### src/rtl/vga_plot_arbiter.sv
// Round-robin burst arbiter onto the single VGA plot port; 1-cycle registered pixel path.
// Optional idle-owner forced release under ARB_TIMEOUT_EN.
module vga_plot_arbiter #(
   parameter int NUM_REQ = 2,
   parameter int X_MAX   = 159,
   parameter int Y_MAX   = 119,
   parameter int TIMEOUT = 64
) (
   input  logic                 i_clk,
   input  logic                 i_rst,
   input  logic [NUM_REQ-1:0]   i_req_valid,
   input  logic [NUM_REQ-1:0]   i_req_last,
   input  logic [8*NUM_REQ-1:0] i_req_x,
   input  logic [7*NUM_REQ-1:0] i_req_y,
   input  logic [3*NUM_REQ-1:0] i_req_colour,
   output logic [NUM_REQ-1:0]   o_req_ready,
   output logic [7:0]           o_vga_x,
   output logic [6:0]           o_vga_y,
   output logic [2:0]           o_vga_colour,
   output logic                 o_vga_plot,
   output logic [2:0]           o_grant_id,
   output logic                 o_busy,
   output logic [15:0]          o_clip_cnt
);

   typedef enum logic {S_IDLE, S_OWN} state_t;

   state_t       r_state;
   logic [2:0]   r_rr_ptr;
   logic [2:0]   r_grant;
   logic [7:0]   r_x;
   logic [6:0]   r_y;
   logic [2:0]   r_colour;
   logic         r_plot;
   logic [15:0]  r_clip;
`ifdef ARB_TIMEOUT_EN
   logic [15:0]  r_idle_cnt;
`endif

   logic [NUM_REQ-1:0] w_rot;
   logic [NUM_REQ-1:0] w_ready;
   logic [3:0]         w_sum;
   logic [2:0]         w_sel;
   logic [2:0]         w_next;
   logic [7:0]         w_x;
   logic [6:0]         w_y;
   logic [2:0]         w_colour;
   logic               w_own_valid;
   logic               w_own_last;
   logic               w_in_range;

   // Rotate valids so bit 0 is rr_ptr; the lowest set bit wins.
   always_comb begin
      w_rot = NUM_REQ'({i_req_valid, i_req_valid} >> r_rr_ptr);
      w_sum = '0;
      w_sel = r_rr_ptr;
      for (int k = NUM_REQ - 1; k >= 0; k--) begin
         if (w_rot[k]) begin
            w_sum = {1'b0, r_rr_ptr} + 4'(k);
            if (w_sum >= 4'(NUM_REQ)) begin
               w_sum = w_sum - 4'(NUM_REQ);
            end
            w_sel = w_sum[2:0];
         end
      end
   end

   always_comb begin
      w_ready  = (r_state == S_OWN) ? (NUM_REQ'(1) << r_grant) : '0;
      w_x      = '0;
      w_y      = '0;
      w_colour = '0;
      for (int i = 0; i < NUM_REQ; i++) begin
         if (w_ready[i]) begin
            w_x      = i_req_x[8*i +: 8];
            w_y      = i_req_y[7*i +: 7];
            w_colour = i_req_colour[3*i +: 3];
         end
      end
      w_own_valid = |(i_req_valid & w_ready);
      w_own_last  = |(i_req_last & w_ready);
      w_in_range  = (w_x <= 8'(X_MAX)) && (w_y <= 7'(Y_MAX));
      w_next      = (r_grant == 3'(NUM_REQ - 1)) ? 3'd0 : r_grant + 3'd1;
   end

   always_ff @(posedge i_clk or posedge i_rst) begin
      if (i_rst) begin
         r_state    <= S_IDLE;
         r_rr_ptr   <= '0;
         r_grant    <= '0;
         r_x        <= '0;
         r_y        <= '0;
         r_colour   <= '0;
         r_plot     <= 1'b0;
         r_clip     <= '0;
`ifdef ARB_TIMEOUT_EN
         r_idle_cnt <= '0;
`endif
      end else begin
         r_plot <= 1'b0;
         case (r_state)
            S_IDLE: begin
               if (|i_req_valid) begin
                  r_grant    <= w_sel;
                  r_state    <= S_OWN;
`ifdef ARB_TIMEOUT_EN
                  r_idle_cnt <= '0;
`endif
               end
            end
            S_OWN: begin
               if (w_own_valid) begin
                  if (w_in_range) begin
                     r_x      <= w_x;
                     r_y      <= w_y;
                     r_colour <= w_colour;
                     r_plot   <= 1'b1;
                  end else if (r_clip != 16'hFFFF) begin
                     r_clip <= r_clip + 16'd1;
                  end
                  if (w_own_last) begin
                     r_state  <= S_IDLE;
                     r_rr_ptr <= w_next;
                  end
`ifdef ARB_TIMEOUT_EN
                  r_idle_cnt <= '0;
`endif
               end
`ifdef ARB_TIMEOUT_EN
               else if (r_idle_cnt == 16'(TIMEOUT - 1)) begin
                  r_state    <= S_IDLE;
                  r_rr_ptr   <= w_next;
                  r_idle_cnt <= '0;
               end else begin
                  r_idle_cnt <= r_idle_cnt + 16'd1;
               end
`endif
            end
            default: r_state <= S_IDLE;
         endcase
      end
   end

   assign o_req_ready  = w_ready;
   assign o_vga_x      = r_x;
   assign o_vga_y      = r_y;
   assign o_vga_colour = r_colour;
   assign o_vga_plot   = r_plot;
   assign o_grant_id   = r_grant;
   assign o_busy       = (r_state == S_OWN);
   assign o_clip_cnt   = r_clip;

endmodule

### config.mk
export PLATFORM = ihp-sg13g2
export DESIGN_NAME = vga_plot_arbiter
export DESIGN_NICKNAME = d
export VERILOG_FILES = /design/src/rtl/vga_plot_arbiter.sv
export SDC_FILE = /design/constraint.sdc
export NUM_CORES = 1
export LEC_CHECK = 0
export ABC_AREA = 0
export BUFFER_PORTS_ARGS = -buffer_cell sg13g2_buf_2
export CORE_MARGIN = 20
export CORE_UTILIZATION = 55
export CTS_CLUSTER_SIZE = 5
export DETAILED_ROUTE_END_ITERATION = 8
export PLACE_DENSITY_LB_ADDON = 0.15
export SYNTH_ARGS = -nofsm -noshare
export SYNTH_HDL_FRONTEND = slang
export SYNTH_SLANG_ARGS = --single-unit
export TNS_END_PERCENT = 50
### constraint.sdc
create_clock -name i_clk -period 3.5 [get_ports i_clk]
set_input_delay 0.35 -clock i_clk [delete_from_list [all_inputs] [get_ports i_clk]]
set_output_delay 0.35 -clock i_clk [all_outputs]
set_load 0.01 [all_outputs]
### ihp-sg13g2_excerpts/config.mk
# Some lines of ihp-sg13g2/config.mk
# The design's config.mk overrides what is set with ?=.
export DONT_USE_CELLS += \
sg13g2_lgcp_1 \
sg13g2_sighold \
sg13g2_slgcp_1 \
sg13g2_dfrbp_2
export MIN_ROUTING_LAYER    ?= Metal2
export MAX_ROUTING_LAYER    ?= Metal5
### ihp-sg13g2_excerpts/tech.lef
# Some lines of ihp-sg13g2/lef/sg13g2_tech.lef
LAYER Metal1
  TYPE ROUTING ;
  DIRECTION HORIZONTAL ;
  PITCH 0.42 ;
  WIDTH 0.16 ;
END Metal1
LAYER Metal2
  TYPE ROUTING ;
  DIRECTION VERTICAL ;
  PITCH 0.48 ;
  WIDTH 0.20 ;
END Metal2
LAYER Metal3
  TYPE ROUTING ;
  DIRECTION HORIZONTAL ;
  PITCH 0.42 ;
  WIDTH 0.20 ;
END Metal3
LAYER Metal4
  TYPE ROUTING ;
  DIRECTION VERTICAL ;
  PITCH 0.48 ;
  WIDTH 0.20 ;
END Metal4
LAYER Metal5
  TYPE ROUTING ;
  DIRECTION HORIZONTAL ;
  PITCH 0.42 ;
  WIDTH 0.20 ;
END Metal5
# Some lines of ihp-sg13g2/lef/sg13g2_stdcell.lef
SITE CoreSite
  CLASS CORE ;
  SIZE 0.48 BY 3.78 ;
END CoreSite
### ihp-sg13g2_excerpts/setRC.tcl
# Some lines of ihp-sg13g2/setRC.tcl
# kohm/um and pF/um, for estimates until the routed wires are extracted.
set_layer_rc -layer Metal2 -resistance 2.53519E-03 -capacitance 1.69121E-04
set_layer_rc -layer Metal3 -resistance 1.54329E-03 -capacitance 1.82832E-04
set_layer_rc -layer Metal4 -resistance 6.31424E-04 -capacitance 1.66454E-04
set_layer_rc -layer Metal5 -resistance 6.84051E-04 -capacitance 8.57431E-05
set_wire_rc -signal -resistance 2.07259E-03 -capacitance 1.73072E-04
set_wire_rc -clock -resistance 2.48603E-03 -capacitance 1.44812E-04
### ihp-sg13g2_excerpts/cells.lib
/* Excerpt of the cell library that the flow read, with its values unchanged. Cells: for some kinds
   of gate, the type with the most instances after synthesis (run 1). Some cells of the worst setup
   path after synthesis (run 1) are included. Some of that path's arcs have their delay table, with
   only the index points near the path's slews and loads. Of an arc's conditions, only those that
   set its delay on the path are kept. Everything else is left out. */
/* ihp-sg13g2/lib/sg13g2_stdcell_typ_1p20V_25C.lib */
library (sg13g2_stdcell_typ_1p20V_25C) {
  delay_model : table_lookup;
  capacitive_load_unit (1,pf);
  leakage_power_unit : "1pW";
  time_unit : "1ns";
  voltage_unit : "1V";
  nom_temperature : 25;
  nom_voltage : 1.2;
  operating_conditions (sg13g2_stdcell_typ_1p20V_25C) {
    process : 1;
    temperature : 25;
    voltage : 1.2;
  }
  lu_table_template (TIMING_DELAY_7x7ds1) {
    variable_1 : input_net_transition;
    variable_2 : total_output_net_capacitance;
  }
  cell (sg13g2_and4_1) {
    area : 14.5152;
    pin (X) {
      direction : "output";
      function : "(A*B*C*D)";
      max_capacitance : 0.3;
      timing () {
        related_pin : "C";
        timing_sense : positive_unate;
        timing_type : combinational;
        cell_rise (TIMING_DELAY_7x7ds1) {
          index_1 ("0.0186, 0.0966");
          index_2 ("0.001, 0.0234, 0.039");
          values ( \
            "0.135677, 0.218892, 0.264012", \
            "0.163985, 0.247489, 0.292928" \
          );
        }
      }
    }
    pin (A) {
      direction : "input";
      capacitance : 0.00236977;
      rise_capacitance : 0.0023564;
      fall_capacitance : 0.00238314;
    }
    pin (B) {
      direction : "input";
      capacitance : 0.00249579;
      rise_capacitance : 0.00253026;
      fall_capacitance : 0.00246131;
    }
    pin (C) {
      direction : "input";
      capacitance : 0.00249119;
      rise_capacitance : 0.00253497;
      fall_capacitance : 0.00244741;
    }
    pin (D) {
      direction : "input";
      capacitance : 0.00249915;
      rise_capacitance : 0.00255237;
      fall_capacitance : 0.00244592;
    }
  }
  cell (sg13g2_dfrbpq_1) {
    area : 48.9888;
    cell_leakage_power : 510.516;
    pin (Q) {
      direction : "output";
      function : "IQ";
      max_capacitance : 0.3;
    }
    pin (CLK) {
      direction : "input";
      capacitance : 0.00276968;
      rise_capacitance : 0.00296935;
      fall_capacitance : 0.00253673;
    }
    pin (D) {
      direction : "input";
      capacitance : 0.00141962;
      rise_capacitance : 0.00140953;
      fall_capacitance : 0.00142972;
    }
    pin (RESET_B) {
      direction : "input";
      capacitance : 0.00508666;
      rise_capacitance : 0.00509659;
      fall_capacitance : 0.00507838;
    }
    ff (IQ,IQN) {
      clear : "RESET_B'";
      clocked_on : "CLK";
      next_state : "D";
    }
  }
  cell (sg13g2_mux2_1) {
    area : 18.144;
    cell_leakage_power : 246.339;
    pin (X) {
      direction : "output";
      function : "(!S*A0)+(S*A1)";
      max_capacitance : 0.3;
      timing () {
        related_pin : "S";
        timing_sense : negative_unate;
        timing_type : combinational;
        when : "(A0 * !A1)";
        cell_fall (TIMING_DELAY_7x7ds1) {
          index_1 ("0.0186, 0.0966, 0.174");
          index_2 ("0.001, 0.0234");
          values ( \
            "0.138607, 0.204684", \
            "0.171992, 0.237997", \
            "0.193266, 0.259153" \
          );
        }
      }
    }
    pin (A0) {
      direction : "input";
      capacitance : 0.00278055;
      rise_capacitance : 0.00282301;
      fall_capacitance : 0.00273808;
    }
    pin (A1) {
      direction : "input";
      capacitance : 0.00288461;
      rise_capacitance : 0.0029269;
      fall_capacitance : 0.00284232;
    }
    pin (S) {
      direction : "input";
      capacitance : 0.00505031;
      rise_capacitance : 0.00509659;
      fall_capacitance : 0.00500403;
    }
  }
  cell (sg13g2_nand3_1) {
    area : 9.072;
    pin (Y) {
      direction : "output";
      function : "!(A*B*C)";
      max_capacitance : 0.3;
      timing () {
        related_pin : "C";
        timing_sense : negative_unate;
        timing_type : combinational;
        cell_fall (TIMING_DELAY_7x7ds1) {
          index_1 ("0.0186, 0.0966, 0.174");
          index_2 ("0.001, 0.0234");
          values ( \
            "0.0571511, 0.192513", \
            "0.0828929, 0.223763", \
            "0.099889, 0.250183" \
          );
        }
      }
    }
    pin (A) {
      direction : "input";
      capacitance : 0.00287977;
      rise_capacitance : 0.00291574;
      fall_capacitance : 0.0028438;
    }
    pin (B) {
      direction : "input";
      capacitance : 0.00300949;
      rise_capacitance : 0.00311491;
      fall_capacitance : 0.00290407;
    }
    pin (C) {
      direction : "input";
      capacitance : 0.00297917;
      rise_capacitance : 0.00310025;
      fall_capacitance : 0.00285809;
    }
  }
  cell (sg13g2_nor2_1) {
    area : 7.2576;
    cell_leakage_power : 82.9235;
    pin (Y) {
      direction : "output";
      function : "!(A+B)";
      max_capacitance : 0.3;
    }
    pin (A) {
      direction : "input";
      capacitance : 0.00304068;
      rise_capacitance : 0.00301218;
      fall_capacitance : 0.00306918;
    }
    pin (B) {
      direction : "input";
      capacitance : 0.00291906;
      rise_capacitance : 0.00299277;
      fall_capacitance : 0.00284534;
    }
  }
  cell (sg13g2_o21ai_1) {
    area : 9.072;
    pin (Y) {
      direction : "output";
      function : "!((A1+A2)*B1)";
      max_capacitance : 0.3;
      timing () {
        related_pin : "A1";
        timing_sense : negative_unate;
        timing_type : combinational;
        cell_rise (TIMING_DELAY_7x7ds1) {
          index_1 ("0.0186, 0.0966, 0.174");
          index_2 ("0.001, 0.0234, 0.039");
          values ( \
            "0.0668415, 0.223627, 0.330984", \
            "0.0953483, 0.256032, 0.363672", \
            "0.113884, 0.283765, 0.391799" \
          );
        }
      }
    }
    pin (A1) {
      direction : "input";
      capacitance : 0.00337155;
      rise_capacitance : 0.00346418;
      fall_capacitance : 0.00327892;
    }
    pin (A2) {
      direction : "input";
      capacitance : 0.0033406;
      rise_capacitance : 0.00352754;
      fall_capacitance : 0.00315366;
    }
    pin (B1) {
      direction : "input";
      capacitance : 0.00320963;
      rise_capacitance : 0.00329962;
      fall_capacitance : 0.00311964;
    }
  }
}
# The excerpt's cells in the synthesized netlist (run 1)
[synth_cell_usage]
columns = ["lib_cell", "count", "area_um2"]
rows = [
  ["dfrbpq_1", 42, 2057.5],
  ["nor2_1", 25, 181.4],
  ["mux2_1", 22, 399.2],
  ["nand3_1", 8, 72.6],
  ["o21ai_1", 7, 63.5],
  ["and4_1", 2, 29.0],
  ["types not in the excerpt (20)", 113, 1163.0],
  ["all cells", 219, 3966.2],
]

# Slew, load and delay along the worst setup path after synthesis (run 1)
# OpenSTA, ideal clock, no wires.
[synth_launch]
path_type = "input port to flip-flop"
port_arrival_ns = 0.3500
[synth_arcs]
columns = ["lib_cell", "pins", "edge_in_out", "input_slew_ns", "load_cap_pF", "cell_delay_ns"]
rows = [
  ["mux2_1", "A0 -> X", "rise -> rise", 0.0000, 0.0031, 0.0759],
  ["nand3_1", "C -> Y", "rise -> fall", 0.0314, 0.0094, 0.1124],
  ["o21ai_1", "A1 -> Y", "fall -> rise", 0.1094, 0.0027, 0.1105],
  ["buf_2", "A -> X", "rise -> rise", 0.0707, 0.0265, 0.1206],
  ["and4_1", "C -> X", "rise -> rise", 0.0658, 0.0110, 0.1900],
  ["mux2_1", "S -> X", "rise -> fall", 0.0701, 0.0014, 0.1619],
]
[synth_path_end]
arrival_ns = 1.1213
required_time_ns = 3.3779
path_slack_ns = 2.2566

==> impl_metrics.json, run 1 <==
{
  "syn2layout_area_growth_pct": 22.6,
  "rsz0062_at_grt": "false",
  "gp_congestion": 0.553,
  "crit_type": "reg2reg",
  "tritoncts": "built",
  "drt-initial-drc-count": 111,
  "final.min_clock_period_ns": 1.71,
  "ys_warn_count": 1,
  "outcome": "finished clean",
  "peakVddDrop_mv": 2.76,
  "leakage_nw": 145,
  "maxUsedRoutingLayer": "Metal4",
  "whs_path_depth": 1,
  "finalSetupTns_ns": 0,
  "vias_per_cell": 5.62,
  "vias": 1826,
  "metal2Wirelength_um": 4570,
  "cts-hold-fix-buffers": 0,
  "min_to": "r_rr_ptr[1]",
  "maxSlewViolCount": 0,
  "cp.arrival_ns": 1.82,
  "die_h_um": 125,
  "cts_setup_buffers": 0,
  "final_util": 0.725,
  "num_antenna_cells": 0,
  "port_buffers": 82,
  "drt_first_pass_iters": 4,
  "hpwl_um": 6760,
  "initial_utilization": 0.591,
  "setup_viol": 0,
  "synth_cell_types": 26,
  "end_kind": "flop",
  "finalWorstSetupSlack_ns": 1.79,
  "maxCapViolCount": 0,
  "critPathRequiredTime_ns": 3.61,
  "hold_path_class": "reg2reg",
  "placed_area_mm2": 0.00470,
  "path_max_fanout": 8,
  "wl_per_cell_um": 25.4,
  "antenna_found_initial": 0,
  "worst_slew_pin_slew_ns": 0.295,
  "rr_startpoint": "o_grant_id[0]",
  "grt_first_pass_wirelength_um": 12900,
  "totalWireLength_um": 8240,
  "holdCritStartpoint": "r_rr_ptr[1]",
  "finalInstanceArea_mm2": 0.00486,
  "cts_resized": 0,
  "synth_nets": 261,
  "clk_pin_slew_worst_paths_ns": 0.04,
  "finalCritPeriodShare": 0.488,
  "syn_area_mm2": 0.00397,
  "clock_skew_ns": 0.00448,
  "pin_count": 83,
  "hold_violations": 0,
  "ys_seq_area_frac": 0.519,
  "antenna_left": 0,
  "syn_area_per_cell_um2": 18.1,
  "insertion_delay_ns": 0.23,
  "die_w_um": 125,
  "cts_buffer_depth": 2,
  "synth_seq_cells": 42,
  "grt_pass1_vias": 1933,
  "drive_above_1_share": 0.283,
  "pre_cts_ws_ns": 1.81,
  "drc_errors": 0,
  "drv_fanout": 0,
  "grt_overflow": 0,
  "numCtsBuffers": 9,
  "nets": 363,
  "rows": 21,
  "reg2reg_slack_ns": 1.79,
  "track_usage": 0.0750,
  "synthCells": 219,
  "stdcell_count": 325,
  "start_kind": "flop",
  "relSlewSlack": 0.882,
  "r2r_cells": 9,
  "cts.sinks": 42,
  "placedCellCount": 310,
  "r2r_end": "o_clip_cnt[3]",
  "clockRootBuffer": "buf_4",
  "wl_metal4_um": 144,
  "coreArea_mm2": 0.00671,
  "taps": 0,
  "h-tree-depth": 3,
  "powerDensity_mw_per_mm2": 339,
  "dr_wl_metal3_um": 3530,
  "dieArea_mm2": 0.0156,
  "grt_max_degree": 9,
  "clock.fmax_ghz": 0.585
}
-- synthesized netlist by cell type --
library cell | instances | share of area
a21o_1 | 2 | 0.0064
a21oi_1 | 21 | 0.048
a221oi_1 | 1 | 0.0037
a22oi_1 | 1 | 0.0027
and2_1 | 22 | 0.050
and3_1 | 4 | 0.013
and4_1 | 2 | 0.0073
buf_1 | 6 | 0.011
buf_16 | 1 | 0.011
buf_2 | 2 | 0.0046
buf_8 | 2 | 0.012
dfrbpq_1 | 42 | 0.52
inv_1 | 5 | 0.0069
mux2_1 | 22 | 0.10
nand2_1 | 10 | 0.018
nand2b_1 | 3 | 0.0069
nand3_1 | 8 | 0.018
nand4_1 | 9 | 0.025
nor2_1 | 25 | 0.046
nor2_2 | 1 | 0.0027
nor2b_1 | 4 | 0.0091
nor3_1 | 4 | 0.0091
nor4_1 | 1 | 0.0027
o21ai_1 | 7 | 0.016
or2_1 | 1 | 0.0023
xnor2_1 | 13 | 0.048
-- worst max path at each step --
stage / from / endpoint / slack, ns / cells after the start
3_5_place_dp: o_grant_id[0] / o_clip_cnt[3] / 1.81 / 9
3_3_place_gp: o_grant_id[0] / o_clip_cnt[3] / 1.87 / 9
2_1_floorplan: i_rst / o_busy / 2.21 / 1
4_1_cts: o_grant_id[0] / o_clip_cnt[3] / 1.80 / 9
5_1_grt: o_grant_id[0] / o_clip_cnt[3] / 1.64 / 9
6_report: o_grant_id[0] / o_clip_cnt[3] / 1.79 / 9
-- metal layers --
metal,up-vias,track usage
Metal2,802,0.197
Metal3,30,0.114
Metal1,994,-
Metal4,0,0
Metal5,-,0
-- critical path: stages, from the launching register on --
cell	delay [ns]
dfrbpq_1	0.25
buf_1	0.18
buf_1	0.16
and4_1	0.16
a22oi_1	0.09
o21ai_1	0.12
buf_1	0.19
buf_1	0.18
nand4_1	0.15
xnor2_1	0.11
-- power breakdown --
| part | switching, W | internal [W] |
|---|---|---|
| registers | 0.0000548 | 0.000835 |
| logic | 0.000279 | 0.000269 |
| clock network | 0.000110 | 0.0000996 |
-- per-stage QoR --
| step | hold WS (ns) | total power (W) |
|---|---|---|
| floorplan | 0.267 | 0.00128 |
| global placement | 0.281 | 0.00143 |
| detailed placement | 0.283 | 0.00145 |
| CTS | 0.296 | 0.00166 |
| global route | 0.318 | 0.00174 |
| finish | 0.291 | 0.00165 |
-- layout make-up --
type | count | area (um2)
clock inverters | 6 | 32.7
flip-flops and latches | 42 | 2060
fillers | 316 | 1840
inverters | 5 | 27.2
multi-input cells | 161 | 1730
repair buffers | 102 | 889
clock buffers | 9 | 131
-- registers in the layout (all words and copies together) (netlist names) --
| signal | count |
|---|---|
| r_rr_ptr | 3 |
| o_vga_colour | 3 |
| o_busy | 1 |
| o_vga_x | 8 |
| o_vga_y | 7 |
| o_grant_id | 3 |
| o_vga_plot | 1 |
| o_clip_cnt | 16 |
-- cell usage in the layout, fill, tap and decap left out, types with 7 or more instances in the layout --
master / n
dfrbpq_1: 42
buf_2: 82
buf_4: 9
buf_1: 20
nand3_1: 8
xnor2_1: 13
and2_1: 22
o21ai_1: 7
nor2_1: 25
nand2_1: 10
nand4_1: 9
a21oi_1: 21
inv_1: 11
mux2_1: 22
-- logic make-up after synthesis --
group	Yosys count	synth area share
buffers and inverters	16	0.0457
flip-flops	42	0.519
XOR/XNOR	13	0.0476
AND/OR/NAND/NOR	94	0.210
multiplexers	22	0.101
AO/OA/AOI/OAI	32	0.0768
Note: power is estimated with default switching activity, not from simulation.
==> run 2: changes to the inputs <==
Settings changed: ABC_AREA 0 to 1, CORE_UTILIZATION 55 to 50.
Clock period 3.5 ns to 1.8 ns, I/O delays scaled along.
==> impl_metrics.json, run 2 <==
{
  "outcome": "finished clean",
  "final_util": 0.664,
  "maxSlewViolCount": 0,
  "grt_pass1_vias": 1833,
  "layout_common_cells": "buf_2 (86), dfrbpq_1 (42), inv_1 (30)",
  "finalCritPeriodShare": 0.929,
  "tritoncts": "built",
  "antenna_found_initial": 0,
  "num_antenna_cells": 0,
  "grt_overflow": 0,
  "setup_viol": 0,
  "h-tree-depth": 3,
  "powerDensity_mw_per_mm2": 595,
  "taps": 0,
  "crit_chain": "nand2_2, nor3_2, nand3_1, nor3_2, nand3_1, nor3_2, buf_1, nand4_1, buf_2, nor3_1, nor2b_1",
  "syn_area_per_cell_um2": 17.0,
  "nets": 369,
  "grt_first_pass_wirelength_um": 11800,
  "initial_utilization": 0.521,
  "hpwl_um": 6260,
  "final_common_cell": "buf_2",
  "start_kind": "flop",
  "synth_area_leaders": "dfrbpq_1 (56%), o21ai_1 (5.9%), nand2_1 (5.3%)",
  "placed_area_mm2": 0.00451,
  "wl_per_cell_um": 22.8,
  "drt-initial-drc-count": 64,
  "drc_errors": 0,
  "leakage_nw": 176,
  "finalInstanceArea_mm2": 0.00472,
  "drv_fanout": 0,
  "wl_metal4_um": 98,
  "hold_violations": 0,
  "insertion_delay_ns": 0.22,
  "synth_seq_cells": 42,
  "slowest_delay_ns": 0.24,
  "synth_top_area_frac": 0.556,
  "cp_common_cell": "nor3_2",
  "clock_skew_ns": 0.00577,
  "finalSetupTns_ns": 0,
  "syn_area_mm2": 0.00370,
  "end_kind": "flop",
  "crit_slowest_cell": "dfrbpq_1",
  "synth_top_flop_cell": "dfrbpq_1",
  "track_usage": 0.0681,
  "cp.arrival_ns": 1.78,
  "worst_slew_pin_slew_ns": 0.242,
  "final.min_clock_period_ns": 1.67,
  "ys_seq_area_frac": 0.556,
  "die_w_um": 126,
  "cts-hold-fix-buffers": 0,
  "crit_type": "reg2reg",
  "drive_above_1_share": 0.311,
  "antenna_left": 0,
  "synthCells": 218,
  "hold_path_class": "in2reg",
  "holdWs_ns": 0.174,
  "metal2Wirelength_um": 4260,
  "numCtsBuffers": 9,
  "gp_congestion": 0.563,
  "totalWireLength_um": 7550,
  "synth.largest_area_cell": "dfrbpq_1",
  "vias": 1791,
  "die_h_um": 126,
  "rows": 22,
  "synth_top_cells_by_count": "dfrbpq_1 (42), nand2_1 (27), inv_1 (24), o21ai_1 (24), nand3_1 (14)",
  "clk_pin_slew_worst_paths_ns": 0.05,
  "fin_total_pwr_w": 0.00281,
  "synth_nets": 260,
  "port_buffers": 82,
  "cts.sinks": 42,
  "drt_first_pass_iters": 4,
  "clockRootBuffer": "buf_4",
  "ys_warn_count": 1,
  "coreArea_mm2": 0.00711,
  "vias_per_cell": 5.41,
  "cts_buffer_depth": 2,
  "critPathRequiredTime_ns": 1.91,
  "dieArea_mm2": 0.0159,
  "dr_wl_metal3_um": 3190,
  "relSlewSlack": 0.903,
  "syn2layout_area_growth_pct": 27.4,
  "largest_reg_flops": 16,
  "maxCapViolCount": 0,
  "synth_cell_types": 25,
  "path_max_fanout": 4,
  "clock.fmax_ghz": 0.598,
  "peakVddDrop_mv": 7.07,
  "grt_max_degree": 9,
  "post-synth-top-count-cell": "dfrbpq_1",
  "pin_count": 83
}
-- run 2: kinds of logic after synthesis --
group	synth area share
and+or+nand+nor	0.193
AOI/OAI and AO/OA	0.112
muxes	0.0343
buffers and inverters	0.0588
DFF	0.556
xor gates and xnor gates	0.0470
-- run 2: layer usage --
metal   track usage  share of wire  up-vias
Metal1            -              -      992
Metal5            0              0        -
Metal3        0.101           0.42       25
Metal2        0.182           0.56      774
Metal4            0          0.013        0
-- run 2: cell type report --
| type | instances | area, um2 |
|---|---|---|
| Sequential cell | 42 | 2060 |
| Fill cell | 353 | 2390 |
| Clock inverter | 6 | 32.7 |
| Multi-Input combinational cell | 142 | 1430 |
| Timing Repair Buffer | 107 | 933 |
| Inverter | 25 | 138 |
| Clock buffer | 9 | 131 |
-- run 2: what timing repair did --
item	in CTS	in global routing
gates resized for setup	0	2
endpoints found under the setup margin	0	11
setup buffers	0	5
-- run 2: power breakdown --
part | switching [W] | total, W | internal (W)
combinational | 0.000392 | 0.000721 | 0.000329
sequential | 0.000103 | 0.00169 | 0.00159
clock | 0.000205 | 0.000399 | 0.000193
total | 0.000700 | 0.00281 | 0.00211
-- run 2: per-stage QoR --
step	worst slack [ns]	instances
4_1_cts	0.119	326
3_5_place_dp	0.144	311
2_1_floorplan	0.432	218
5_1_grt	-0.0157	331
6_report	0.128	331
3_3_place_gp	0.202	311
-- run 2: worst max-delay path, delay by kind of cell, from the launching register on --
| kind | cells | cell delay (ns) |
|---|---|---|
| buffers and inverters | 2 | 0.22 |
| flip-flops | 1 | 0.24 |
| AND/OR/NAND/NOR | 9 | 1.10 |
-- run 2: worst paths after layout --
kind                             endpoint  slack [ns]           from  cells after the start
min                            o_vga_y[0]        0.17     i_req_y[7]                      3
max reg2reg                o_clip_cnt[14]        0.13  o_clip_cnt[0]                     11
max in group asynchronous      o_vga_y[2]        0.98          i_rst                      4
max                        o_clip_cnt[14]        0.13  o_clip_cnt[0]                     11
min reg2reg                    o_vga_y[2]        0.29     o_vga_y[2]                      2
min in group asynchronous  o_clip_cnt[13]        0.32          i_rst                      2
==> run 3: changes to the inputs <==
Settings changed: CORE_ASPECT_RATIO from default to 0.6.
==> impl_metrics.json, run 3 (synthesis results as in run 2) <==
{
  "multiInputGateArea_mm2": 0.00143,
  "drt-initial-drc-count": 115,
  "vias": 1899,
  "largest_reg_flops": 16,
  "h-tree-depth": 3,
  "worst_path_dominant_cell_family": "simple AND/OR/NAND/NOR gates",
  "clock_skew_ns": 0.00502,
  "outcome": "finished clean",
  "stdcell_count": 339,
  "antenna_left": 0,
  "pin_count": 83,
  "crit_chain": "nand2_2, nor3_2, nand3_1, nor3_2, nand3_1, nor3_2, nand4_1, nor3_1, nor2b_1",
  "antenna_found_initial": 0,
  "powerDensity_mw_per_mm2": 591,
  "drive_above_1_share": 0.304,
  "syn2layout_area_growth_pct": 29.2,
  "drv_fanout": 0,
  "cp.arrival_ns": 1.84,
  "num_antenna_cells": 0,
  "finalSetupTns_ns": 0,
  "final_common_cell": "buf_2",
  "die_h_um": 107,
  "end_kind": "flop",
  "clock.fmax_ghz": 0.575,
  "cts_buffer_depth": 2,
  "track_usage": 0.0721,
  "peakVddDrop_mv": 4.14,
  "setup_viol": 0,
  "clockRootBuffer": "buf_4",
  "finalInstanceArea_mm2": 0.00478,
  "pre_cts_ws_ns": 0.0950,
  "worst_slew_pin_slew_ns": 0.260,
  "wl_per_cell_um": 24.7,
  "drt_first_pass_iters": 4,
  "clk_pin_slew_worst_paths_ns": 0.04,
  "placedCellCount": 311,
  "seqCellArea_mm2": 0.00206,
  "crit_type": "reg2reg",
  "critPathRequiredTime_ns": 1.90,
  "grt_max_degree": 9,
  "vias_per_cell": 5.60,
  "start_kind": "flop",
  "totalWireLength_um": 8360,
  "rows": 16,
  "tritoncts": "built",
  "fill_cells": 326,
  "grt_overflow": 0,
  "cp_common_cell": "nor3_2",
  "grt_pass1_vias": 1967,
  "final.min_clock_period_ns": 1.74,
  "hold_path_class": "in2reg",
  "drc_errors": 0,
  "relSlewSlack": 0.896,
  "maxSlewViolCount": 0,
  "leakage_nw": 146,
  "gp_congestion": 0.621,
  "dieArea_mm2": 0.0161,
  "finalWorstSetupSlack_ns": 0.0606,
  "maxCapViolCount": 0,
  "cts.sinks": 42,
  "insertion_delay_ns": 0.22,
  "initial_utilization": 0.552,
  "port_buffers": 82,
  "cts-hold-fix-buffers": 0,
  "placed_area_mm2": 0.00452,
  "numCtsBuffers": 9,
  "nets": 377,
  "slowest_delay_ns": 0.24,
  "hpwl_um": 6790,
  "crit_slowest_cell": "nand4_1",
  "hold_violations": 0,
  "die_w_um": 151,
  "path_max_fanout": 4,
  "coreArea_mm2": 0.00671,
  "finalCritPeriodShare": 0.966,
  "taps": 0,
  "cp_num_buf_inv": 0,
  "layout_common_cells": "buf_2 (85), dfrbpq_1 (42), inv_1 (30)",
  "grt_first_pass_wirelength_um": 12600
}
run 3: tightest hold or removal path, cell delays in order:
cell and delay [ns]:
buf_2 0.06, a22oi_1 0.07, o21ai_1 0.06
run 3: through the flow:
stage               total power (W)  utilization  hold WS (ns)
floorplan                   0.00211            -         0.269
global placement            0.00244        0.674         0.280
detailed placement          0.00245        0.674         0.284
CTS                         0.00285        0.698         0.167
global route                0.00298        0.713         0.159
finish                      0.00283        0.713         0.177
run 3: where the power goes:
part	internal [W]	switching (W)	total, W
registers	0.00159	0.000103	0.00169
clock network	0.000194	0.000207	0.000400
logic	0.000331	0.000407	0.000739
total	0.00211	0.000716	0.00283
run 3: metal layers:
layer / routed length (um) / global-route usage / vias to the layer above
Metal1: - / - / 1002
Metal4: 149 / 0.000882 / 0
Metal5: 0 / 0 / -
Metal3: 4190 / 0.130 / 35
Metal2: 4020 / 0.161 / 862
run 3: worst paths after layout:
check,end,from,depth (start not counted),slack (ns)
min in group asynchronous,o_vga_y[2],i_rst,2,0.28
worst min-delay path,o_vga_colour[0],i_req_colour[3],3,0.18
worst max-delay path,o_clip_cnt[14],o_clip_cnt[0],9,0.06
worst max register to register,o_clip_cnt[14],o_clip_cnt[0],9,0.06
max in group asynchronous,o_vga_x[6],i_rst,4,1.06
worst min register to register,o_vga_y[1],o_vga_y[1],2,0.29
run 3: what timing repair did:
action	4_1_cts	5_1_grt
endpoints found under the setup margin	0	11
resized for setup	0	2
setup buffers	0	13
run 3: layout make-up:
cell class,instances,area share
clock buffers,9,0.0273
repair buffers,115,0.208
multi-input cells,142,0.299
inverters,25,0.0288
clock inverters,6,0.00683
flip-flops and latches,42,0.430
